==> src/rtl/operand_pkg.sv <==
// Shared definitions for the operand pipeline: the operand mode select encoding.
package operand_pkg;

  localparam int SEL_W = 3;

  localparam logic [SEL_W-1:0] SEL_PB    = 3'b000;
  localparam logic [SEL_W-1:0] SEL_IMM_I = 3'b001;
  localparam logic [SEL_W-1:0] SEL_IMM_S = 3'b010;
  localparam logic [SEL_W-1:0] SEL_IMM_U = 3'b011;
  localparam logic [SEL_W-1:0] SEL_PC    = 3'b100;
  localparam logic [SEL_W-1:0] SEL_IMM_B = 3'b101;
  localparam logic [SEL_W-1:0] SEL_IMM_J = 3'b110;
  localparam logic [SEL_W-1:0] SEL_PC4   = 3'b111;

endpackage

==> src/rtl/operand_sel.sv <==
// Combinational operand formation: picks port B, PC, PC+4 or a sign-extended
// RISC-V style immediate decoded from the instruction word.
module operand_sel
  import operand_pkg::*;
#(
  parameter int XLEN = 32
) (
  input  logic [SEL_W-1:0] sel,
  input  logic [31:0]      instr,
  input  logic [XLEN-1:0]  pb,
  input  logic [XLEN-1:0]  pc,
  output logic [XLEN-1:0]  operand
);

  logic signed [11:0] imm_i;
  logic signed [11:0] imm_s;
  logic signed [31:0] imm_u;
  logic signed [12:0] imm_b;
  logic signed [20:0] imm_j;

  assign imm_i = instr[31:20];
  assign imm_s = {instr[31:25], instr[11:7]};
  assign imm_u = {instr[31:12], 12'b0};
  assign imm_b = {instr[31], instr[7], instr[30:25], instr[11:8], 1'b0};
  assign imm_j = {instr[31], instr[19:12], instr[20], instr[30:21], 1'b0};

  // Size casts of signed values sign-extend to XLEN; pc+4 simply wraps.
  always_comb begin
    operand = '0;
    case (sel)
      SEL_PB:    operand = pb;
      SEL_IMM_I: operand = XLEN'(imm_i);
      SEL_IMM_S: operand = XLEN'(imm_s);
      SEL_IMM_U: operand = XLEN'(imm_u);
      SEL_PC:    operand = pc;
      SEL_IMM_B: operand = XLEN'(imm_b);
      SEL_IMM_J: operand = XLEN'(imm_j);
      SEL_PC4:   operand = pc + XLEN'(4);
      default:   operand = '0;
    endcase
  end

endmodule

==> src/rtl/operand_pipe.sv <==
// Operand pipeline: forms the selected operand and queues it with its select
// and tag in a small FIFO, giving a registered one-cycle path to the consumer.
module operand_pipe
  import operand_pkg::*;
#(
  parameter int XLEN  = 32,
  parameter int DEPTH = 2,
  parameter int TAG_W = 4
) (
  input  logic                     clk,
  input  logic                     reset,
  input  logic                     in_valid,
  output logic                     in_ready,
  input  logic [SEL_W-1:0]         sel,
  input  logic [31:0]              instr,
  input  logic [XLEN-1:0]          pb,
  input  logic [XLEN-1:0]          pc,
  input  logic [TAG_W-1:0]         in_tag,
  output logic                     out_valid,
  input  logic                     out_ready,
  output logic [XLEN-1:0]          out_n,
  output logic [SEL_W-1:0]         out_sel,
  output logic [TAG_W-1:0]         out_tag,
  output logic [$clog2(DEPTH):0]   count
);

  localparam int AW = $clog2(DEPTH);
  localparam int CW = AW + 1;
  localparam logic [CW-1:0] FULL_CNT = CW'(DEPTH);

  // Handshake: a transfer happens on a rising edge where valid && ready on that
  // side; in_ready depends only on occupancy, never on out_ready, and the head
  // entry holds steady while out_valid is high and out_ready is low.

  logic [XLEN-1:0]  operand;
  logic [XLEN-1:0]  mem_n   [DEPTH];
  logic [SEL_W-1:0] mem_sel [DEPTH];
  logic [TAG_W-1:0] mem_tag [DEPTH];
  logic [AW-1:0]    wr_ptr;
  logic [AW-1:0]    rd_ptr;
  logic [CW-1:0]    count_q;
  logic             push;
  logic             pop;

  operand_sel #(.XLEN(XLEN)) u_operand_sel (
    .sel     (sel),
    .instr   (instr),
    .pb      (pb),
    .pc      (pc),
    .operand (operand)
  );

  assign in_ready  = (count_q != FULL_CNT);
  assign out_valid = (count_q != '0);
  assign push      = in_valid && in_ready && !reset;
  assign pop       = out_valid && out_ready;

  // Pointers are power-of-two wide, so incrementing wraps modulo DEPTH.
  always_ff @(posedge clk) begin
    if (reset) begin
      wr_ptr  <= '0;
      rd_ptr  <= '0;
      count_q <= '0;
    end else begin
      if (push) wr_ptr <= wr_ptr + AW'(1);
      if (pop)  rd_ptr <= rd_ptr + AW'(1);
      case ({push, pop})
        2'b10:   count_q <= count_q + CW'(1);
        2'b01:   count_q <= count_q - CW'(1);
        default: count_q <= count_q;
      endcase
    end
  end

  always_ff @(posedge clk) begin
    if (push) begin
      mem_n[wr_ptr]   <= operand;
      mem_sel[wr_ptr] <= sel;
      mem_tag[wr_ptr] <= in_tag;
    end
  end

  // Head fields are forced to zero whenever nothing is queued.
  assign out_n   = out_valid ? mem_n[rd_ptr]   : '0;
  assign out_sel = out_valid ? mem_sel[rd_ptr] : '0;
  assign out_tag = out_valid ? mem_tag[rd_ptr] : '0;
  assign count   = count_q;

endmodule

==> config.mk <==
export PLATFORM = asap7
export DESIGN_NAME = operand_pipe
export DESIGN_NICKNAME = d
export VERILOG_FILES = /design/src/rtl/operand_pkg.sv /design/src/rtl/operand_sel.sv /design/src/rtl/operand_pipe.sv
export SDC_FILE = /design/constraint.sdc
export NUM_CORES = 1
export LEC_CHECK = 0
export BUFFER_PORTS_ARGS = -buffer_cell BUFx2_ASAP7_75t_R
export CAP_MARGIN = 15
export CORE_MARGIN = 1.2
export CORE_UTILIZATION = 25
export CORNER = TC
export CTS_BUF_LIST = BUFx8_ASAP7_75t_R
export DETAILED_ROUTE_END_ITERATION = 8
export SLEW_MARGIN = 20
export SYNTH_ARGS = -nofsm -noshare
export SYNTH_HDL_FRONTEND = slang
export SYNTH_SLANG_ARGS = --single-unit
==> constraint.sdc <==
# times in ps, capacitances in fF
create_clock -name clk -period 340 [get_ports clk]
set_input_delay 68 -clock clk [delete_from_list [all_inputs] [get_ports clk]]
set_output_delay 68 -clock clk [all_outputs]
set_load 1 [all_outputs]
==> impl_metrics.csv, run 1 <==
group,metric,value,unit
run_status,run_status,"complete, no violations",
timing,final.setup.worst_slack,12.2,ps
logic_synthesis,syn-mean-instance-area,0.119,sq um
pwr,internal-power,705,uW
logic_synthesis,yosys_warnings,1,
floorplan,die_x,21.0,um
timing,setup_viol_count_final,0,
detailed_routing,num_vias,7257,
logic_synthesis,synth.area.top_cells,"DFFHQNx1_ASAP7_75t_R, AO21x1_ASAP7_75t_R, OA211x2_ASAP7_75t_R, NAND2x1_ASAP7_75t_R, OA21x2_ASAP7_75t_R",
logic_synthesis,synth_largest_type_area_fraction,28.0,%
floorplan,row_count,68,
logic_synthesis,syn-num-nets,834,
setup_path,reg2reg_depth,7,
min_path,worstHoldPathType,"in -> reg",
clock_network,cts.reportedPaths.clkPinSlew,18,ps
placed_design,post_dp_cell_area,100,sq um
min_path,hold-path-cell-count,2,
floorplan,core_region_area,340,sq um
detailed_routing,ant_nets,0,
detailed_routing,via_per_inst,7.26,
cells_and_area,final_design_area_no_fill,103,sq um
timing,max_slew.worst_pin.slew,111,ps
setup_path,crit_path_max_fanout,41,
detailed_routing,drt-initial-drc-count,209,
timing,fmax,3.05,GHz
pwr,ir_worst_vdd,2.65,mV
grt,grt_pass1_vias,6398,
timing,finalClockSkew,2.78,ps
logic_synthesis,ys_ff_latch,83,
timing,period_needed,328,ps
pwr,switching_share,31.1,%
pwr,clock_power_share,21.4,%
detailed_routing,route.detailed.wl_per_inst,2.56,um
timing,hold_ws,29.7,ps
placed_design,count_of_input_and_output_buffers,142,
timing,finalCritPeriodShare,96.4,%
setup_path,max_stage_delay,69,ps
grt,groute.usage.overall,6.89,%
detailed_routing,drt-pass1-iter-count,4,
placed_design,place_inst,978,
clock_network,numCtsBuffers,9,
pwr,power.density_cell_area,9930,mW/mm^2
setup_path,critical_path.cell_chain,"NAND2x1, BUFx10, OA211x2, BUFx2",
clock_network,cts_tree,"done",
setup_path,critPathRequiredTime,272,ps
setup_path,worst-setup-path-type,"reg -> out",
grt,pin_count_of_the_biggest_net_entering_global_routing,42,
floorplan,floorplan.die.height,21.0,um
logic_synthesis,postSynth.topFlopCell,"DFFHQNx1_ASAP7_75t_R",
setup_path,cp_startpoint_kind,"register",
setup_path,cp.depth,4,
placed_design,post-dp-hpwl,1990,um
setup_path,timing.critical_path.to_type,"primary output",
logic_synthesis,synth.cell_area,86.5,sq um
detailed_routing,postRouteWirelength,2560,um
clock_network,clockRootBuffer,"BUFx8_ASAP7_75t_R",
pwr,power.static_leakage,86.0,nW
logic_synthesis,netlist.top_cell.by_area,"DFFHQNx1_ASAP7_75t_R",
timing,hold_violations,0,
setup_path,timing.critical_path.max_delay_family,"flip-flops",
cells_and_area,area_growth_syn_to_layout,19.1,%
logic_synthesis,seq_total_area_yosys,28.0,%
grt,global_route.overflow_total,0,
detailed_routing,drc_markers,0,
logic_synthesis,asyncSetResetFlopFracSynth,0,%
clock_network,cts_max_level,3,
grt,wire_length_of_the_first_global_routing_pass,3740,um
placed_design,dpl_worst_slack,7.36,ps
timing,max_slew_margin,65.3,%
setup_path,critical_path_buf_inv_count,2,
setup_path,worst_ep_arrival_time,260,ps
timing,max_slew_violation_count,0,
setup_path,critical_path.slowest_cell,"DFFHQNx2_ASAP7_75t_R",
pwr,seqPwrFrac,43.4,%
clock_network,clock-sinks,83,
pwr,p_comb_share,35.2,%
run,max_cap_violations,0,
clock_network,cts-hold-fix-buffers,0,
floorplan,floorplan.die_area,441,sq um
logic_synthesis,post_synth_num_cell_types,37,
floorplan,top_level_ports,150,
clock_network,clock_tree.buffer_depth,2,
logic_synthesis,synth_cells,727,
clock_network,clk-insertion-delay-late,55,ps
cells_and_area,final_core_utilization,30.3,%
cells_and_area,final_layout_size_suffix_gt1_share,47.2,%
setup_path,regToRegSetupSlack,47,ps
floorplan,floorplan.initialDensity,25.4,%
cells_and_area,num_antenna_cells,0,
cells_and_area,fin_nets,965,
cells_and_area,finalNonFillerCells,999,
pwr,p_switching,318,uW
placed_design,gp_congestion,0.572,
[cells in the mapped netlist, types with 4 or more instances]
| cell | instances |
|---|---|
| AOI21x1_ASAP7_75t_R | 7 |
| OAI21x1_ASAP7_75t_R | 19 |
| OR2x2_ASAP7_75t_R | 7 |
| OA211x2_ASAP7_75t_R | 55 |
| DFFHQNx1_ASAP7_75t_R | 83 |
| AO32x1_ASAP7_75t_R | 5 |
| BUFx2_ASAP7_75t_R | 58 |
| OA21x2_ASAP7_75t_R | 46 |
| NOR2x1_ASAP7_75t_R | 25 |
| OR3x1_ASAP7_75t_R | 17 |
| INVx1_ASAP7_75t_R | 63 |
| OA22x2_ASAP7_75t_R | 7 |
| XNOR2x2_ASAP7_75t_R | 8 |
| AND2x2_ASAP7_75t_R | 51 |
| AO22x2_ASAP7_75t_R | 4 |
| AND3x1_ASAP7_75t_R | 15 |
| AND5x1_ASAP7_75t_R | 6 |
| AO21x1_ASAP7_75t_R | 84 |
| NAND2x1_ASAP7_75t_R | 71 |
| MAJx2_ASAP7_75t_R | 6 |
| AO22x1_ASAP7_75t_R | 7 |
| AO221x1_ASAP7_75t_R | 19 |
| OAI22x1_ASAP7_75t_R | 7 |
| AND4x1_ASAP7_75t_R | 22 |
| XOR2x2_ASAP7_75t_R | 14 |
[what timing repair did]
item | 4_1_cts | 5_1_grt
gates resized for setup | 1 | 1
setup buffers | 1 | 4
setup endpoints to repair | 18 | 30
gates cloned | 0 | 0
pin swaps | 0 | 2
[flip-flops by register name, summed over array words and instances, names as in the netlist, named ones only]
| register | cells |
|---|---|
| mem_n | 64 |
| wr_ptr | 1 |
| count | 2 |
| mem_tag | 8 |
| mem_sel | 6 |
| rd_ptr | 1 |
[placed cells by master (no fill, tap or decap), types with 7 or more instances in the layout]
| cell type | instances |
|---|---|
| AND3x1_ASAP7_75t_R | 15 |
| AO221x1_ASAP7_75t_R | 19 |
| AO22x1_ASAP7_75t_R | 7 |
| BUFx8_ASAP7_75t_R | 9 |
| NOR2x1_ASAP7_75t_R | 25 |
| OA22x2_ASAP7_75t_R | 7 |
| AOI21x1_ASAP7_75t_R | 7 |
| NAND2x1_ASAP7_75t_R | 71 |
| XOR2x2_ASAP7_75t_R | 14 |
| OAI21x1_ASAP7_75t_R | 19 |
| XNOR2x2_ASAP7_75t_R | 8 |
| OR2x2_ASAP7_75t_R | 7 |
| BUFx3_ASAP7_75t_R | 24 |
| OA211x2_ASAP7_75t_R | 55 |
| INVx1_ASAP7_75t_R | 63 |
| AND2x2_ASAP7_75t_R | 51 |
| BUFx2_ASAP7_75t_R | 142 |
| BUFx6f_ASAP7_75t_R | 13 |
| OA21x2_ASAP7_75t_R | 46 |
| AND4x1_ASAP7_75t_R | 22 |
| OR3x1_ASAP7_75t_R | 17 |
| AO21x1_ASAP7_75t_R | 84 |
| DFFHQNx1_ASAP7_75t_R | 81 |
| OAI22x1_ASAP7_75t_R | 7 |
[final cells by class]
| cell class | instances | area [sq um] |
|---|---|---|
| timing repair buffer | 180 | 14.6 |
| sequential | 83 | 24.2 |
| clock inverter | 7 | 0.846 |
| tap | 136 | 3.97 |
| fill | 1682 | 237 |
| multi-input combinational | 520 | 55.0 |
| clock buffer | 9 | 1.57 |
| inverter | 64 | 2.81 |
[stage by stage]
stage,TNS [ps],total power [mW]
after floorplan,0,0.728
after global placement,0,0.812
after detailed placement,0,0.814
after CTS,0,1.03
after global routing,-0.0553,1.06
final,0,1.02
[power groups by stage]
stage / Combinational [mW] / Sequential, mW / Clock (mW)
after floorplan: 0.277 / 0.451 / 0
after global placement: 0.356 / 0.456 / 0
after detailed placement: 0.358 / 0.456 / 0
after CTS: 0.360 / 0.445 / 0.221
after global routing: 0.381 / 0.448 / 0.230
final: 0.360 / 0.444 / 0.219
[cell families after synthesis]
kind of cell / count (synthesis) / synth area share [%]
compound gates: 268 / 34.4
xor+xnor: 25 / 4.69
fa+ha+maj: 6 / 0.911
flops: 83 / 28.0
simple gates: 221 / 23.6
buf+inv: 124 / 8.41
[metal layers]
metal	routed length [um]	GRT usage [%]
M2	1030	16.2
M3	1140	12.8
M4	330	3.34
M5	63	1.40
M6	0	0
M7	0	0
[worst paths after layout]
check / startpoint / endpoint
hold reg to reg: mem_n[1][29]$_DFFE_PP_ / mem_n[1][29]$_DFFE_PP_
setup / recovery: count[0]$_SDFFE_PP0P_ / out_n[5]
hold / removal: reset / count[1]$_SDFFE_PP0P_
setup reg to reg: count[1]$_SDFFE_PP0P_ / mem_n[1][19]$_DFFE_PP_
(Power assumes the default switching activity.)
==> run 2: changes to the inputs <==
Settings changed: BUFFER_PORTS_ARGS -buffer_cell BUFx2_ASAP7_75t_R to default, DONT_BUFFER_PORTS from default to 1.
==> run 2 against run 1 <==
Compared with the run above:
- cell count decreased by 16%
- sequential share of layout area increased by 3.0 points
- die area unchanged
- critical path depth decreased by 1
- maximum frequency increased by 0.34%
- via count decreased by 7.6%
- hold slack got worse by 26 ps
- clock skew increased by 0.42 ps
- routed wire length decreased by 1.8%
- first-iteration DRC count decreased by 31%
- sequential cell count unchanged
==> impl_metrics.csv, run 2 (synthesis gave the netlist of run 1 again) <==
group,metric,value,unit
clock_network,clock_tree.buffer_depth,2,
min_path,worstHoldPathType,"in -> reg",
clock_network,clk-insertion-delay-late,55,ps
cells_and_area,area_growth_syn_to_layout,5.65,%
setup_path,regToRegSetupSlack,42,ps
floorplan,top_level_ports,150,
timing,setup_viol_count_final,0,
cells_and_area,num_antenna_cells,0,
pwr,switching_share,30.5,%
detailed_routing,drc_markers,0,
timing,fmax,3.06,GHz
placed_design,place_inst,828,
detailed_routing,ant_nets,0,
pwr,internal-power,674,uW
min_path,worstHoldEndpoint,"count[1]$_SDFFE_PP0P_",
setup_path,worst-setup-path-type,"reg -> out",
placed_design,count_of_input_and_output_buffers,0,
timing,max_slew_margin,59.1,%
detailed_routing,drt-pass1-iter-count,4,
cells_and_area,final_core_utilization,26.9,%
cells_and_area,final_layout_size_suffix_gt1_share,35.6,%
grt,global_route.overflow_total,0,
floorplan,floorplan.die_area,441,sq um
cells_and_area,n_fill_cell,1553,
clock_network,post-cts-setup-buffers,0,
setup_path,reg2reg_depth,6,
pwr,seqPwrFrac,45.9,%
setup_path,crit_path_max_fanout,34,
setup_path,timing.critical_path.to_type,"primary output",
setup_path,cp_startpoint_kind,"register",
setup_path,critical_path.cell_chain,"NAND2x1, BUFx3, OA211x2",
floorplan,row_count,68,
cells_and_area,layout.cells.most_common_list,"AO21x1_ASAP7_75t_R, DFFHQNx1_ASAP7_75t_R, NAND2x1_ASAP7_75t_R",
timing,hold_violations,0,
pwr,power.density_cell_area,10600,mW/mm^2
run,max_cap_violations,0,
detailed_routing,num_vias,6706,
setup_path,max_stage_delay,79,ps
floorplan,core_region_area,340,sq um
timing,finalCritPeriodShare,96.1,%
clock_network,cts.reportedPaths.clkPinSlew,19,ps
timing,max_slew_violation_count,0,
cells_and_area,number_of_flip_flops_under_the_largest_register_name,64,
floorplan,floorplan.die.height,21.0,um
setup_path,worst_ep_arrival_time,259,ps
run_status,run_status,"complete, no violations",
setup_path,critical_path_buf_inv_count,1,
setup_path,worstReg2RegEnd,"mem_n[1][19]$_DFFE_PP_",
cells_and_area,registers.top_by_ff_count,"mem_n",
pwr,clock_power_share,23.3,%
pwr,p_comb_share,30.9,%
detailed_routing,drt-initial-drc-count,144,
cells_and_area,top_regs,"mem_n: 64 flops, mem_tag: 8 flops, mem_sel: 6 flops",
cells_and_area,layout.cells.most_common,"AO21x1_ASAP7_75t_R",
clock_network,clockRootBuffer,"BUFx8_ASAP7_75t_R",
floorplan,floorplan.initialDensity,25.4,%
setup_path,critical_path.slowest_cell,"DFFHQNx2_ASAP7_75t_R",
setup_path,timing.critical_path.max_delay_family,"flip-flops",
detailed_routing,postRouteWirelength,2510,um
pwr,p_switching,296,uW
detailed_routing,route.detailed.wl_per_inst,2.98,um
pwr,ir_worst_vdd,2.73,mV
clock_network,cts_tree,"done",
setup_path,timing.rr.start,"count[1]$_SDFFE_PP0P_",
placed_design,gp_congestion,0.563,
timing,max_slew.worst_pin.slew,131,ps
cells_and_area,finalNonFillerCells,844,
timing,setup-tns-final,0,ps
clock_network,cts_max_level,3,
detailed_routing,via_per_inst,7.95,
grt,pin_count_of_the_biggest_net_entering_global_routing,39,
pwr,power.static_leakage,72.9,nW
timing,rsz0062_at_grt,"false",
grt,groute.usage.overall,6.70,%
timing,period_needed,327,ps
floorplan,die_x,21.0,um
grt,wire_length_of_the_first_global_routing_pass,3570,um
placed_design,post-dp-hpwl,1960,um
min_path,hold-path-cell-count,1,
min_path,hold_start,"reset",
grt,grt_pass1_vias,5667,
cells_and_area,fin_nets,810,
timing,finalClockSkew,3.20,ps
clock_network,numCtsBuffers,9,
setup_path,critPathRequiredTime,272,ps
clock_network,clock-sinks,83,
[run 2: cell count changes in the layout (fill, tap and decap cells not counted), moves of 2 or more]
cell / delta
INVx4_ASAP7_75t_R: +2
BUFx2_ASAP7_75t_R: -142
BUFx3_ASAP7_75t_R: -9
INVx3_ASAP7_75t_R: -2
BUFx6f_ASAP7_75t_R: -4
[run 2: layout make-up]
class                   instances  area (sq um)  area share [%]
clock buffers                   9          1.57            1.72
clock inverters                 7         0.948            1.04
inverters                      64          2.81            3.08
multi-input cells             520          55.0            60.2
flip-flops and latches         83          24.2            26.5
well taps                     136          3.97            4.34
repair buffers                 25          2.83            3.10
[run 2: worst max-delay path by stage]
stage                                      from                     end  slack (ps)  cells past startpoint
after floorplan                           pc[2]  mem_n[1][19]$_DFFE_PP_          32                      7
after global placement                    pc[6]  mem_n[1][25]$_DFFE_PP_          25                      7
after detailed placement                  pc[6]  mem_n[0][28]$_DFFE_PP_          25                      6
after CTS                 count[0]$_SDFFE_PP0P_                out_n[5]           4                      3
after global routing      count[0]$_SDFFE_PP0P_                out_n[5]           3                      3
final                     count[0]$_SDFFE_PP0P_               out_n[15]          13                      3
[run 2: repair_timing]
action | 4_1_cts | 5_1_grt
hold buffers | 0 | 0
resized for setup | 0 | 1
endpoints found under the setup margin | 0 | 33
[run 2: power groups by stage]
stage	sequential, mW	clock, mW	combinational (mW)
6_report	0.445	0.226	0.300
5_1_grt	0.449	0.239	0.316
4_1_cts	0.446	0.230	0.302
3_5_place_dp	0.456	0	0.300
3_3_place_gp	0.456	0	0.299
2_1_floorplan	0.451	0	0.277
[run 2: metrics by stage]
| stage | hold slack [ps] | setup slack [ps] | total power, mW | cell area (sq um) |
|---|---|---|---|---|
| 5_1_grt | 1.01 | 2.87 | 1.00 | 91.3 |
| 4_1_cts | 1.58 | 3.69 | 0.977 | 91.3 |
| 2_1_floorplan | 50.5 | 31.6 | 0.728 | 86.5 |
| 6_report | 3.59 | 13.3 | 0.970 | 91.3 |
| 3_3_place_gp | 52.3 | 25.2 | 0.754 | 88.8 |
| 3_5_place_dp | 52.5 | 25.0 | 0.757 | 88.8 |
[run 2: routing by layer]
| metal | GRT usage [%] | wire length, um |
|---|---|---|
| M7 | 0 | 0 |
| M6 | 0 | 0 |
| M5 | 1.70 | 97 |
| M4 | 4.34 | 383 |
| M3 | 11.9 | 1080 |
| M2 | 15.0 | 955 |
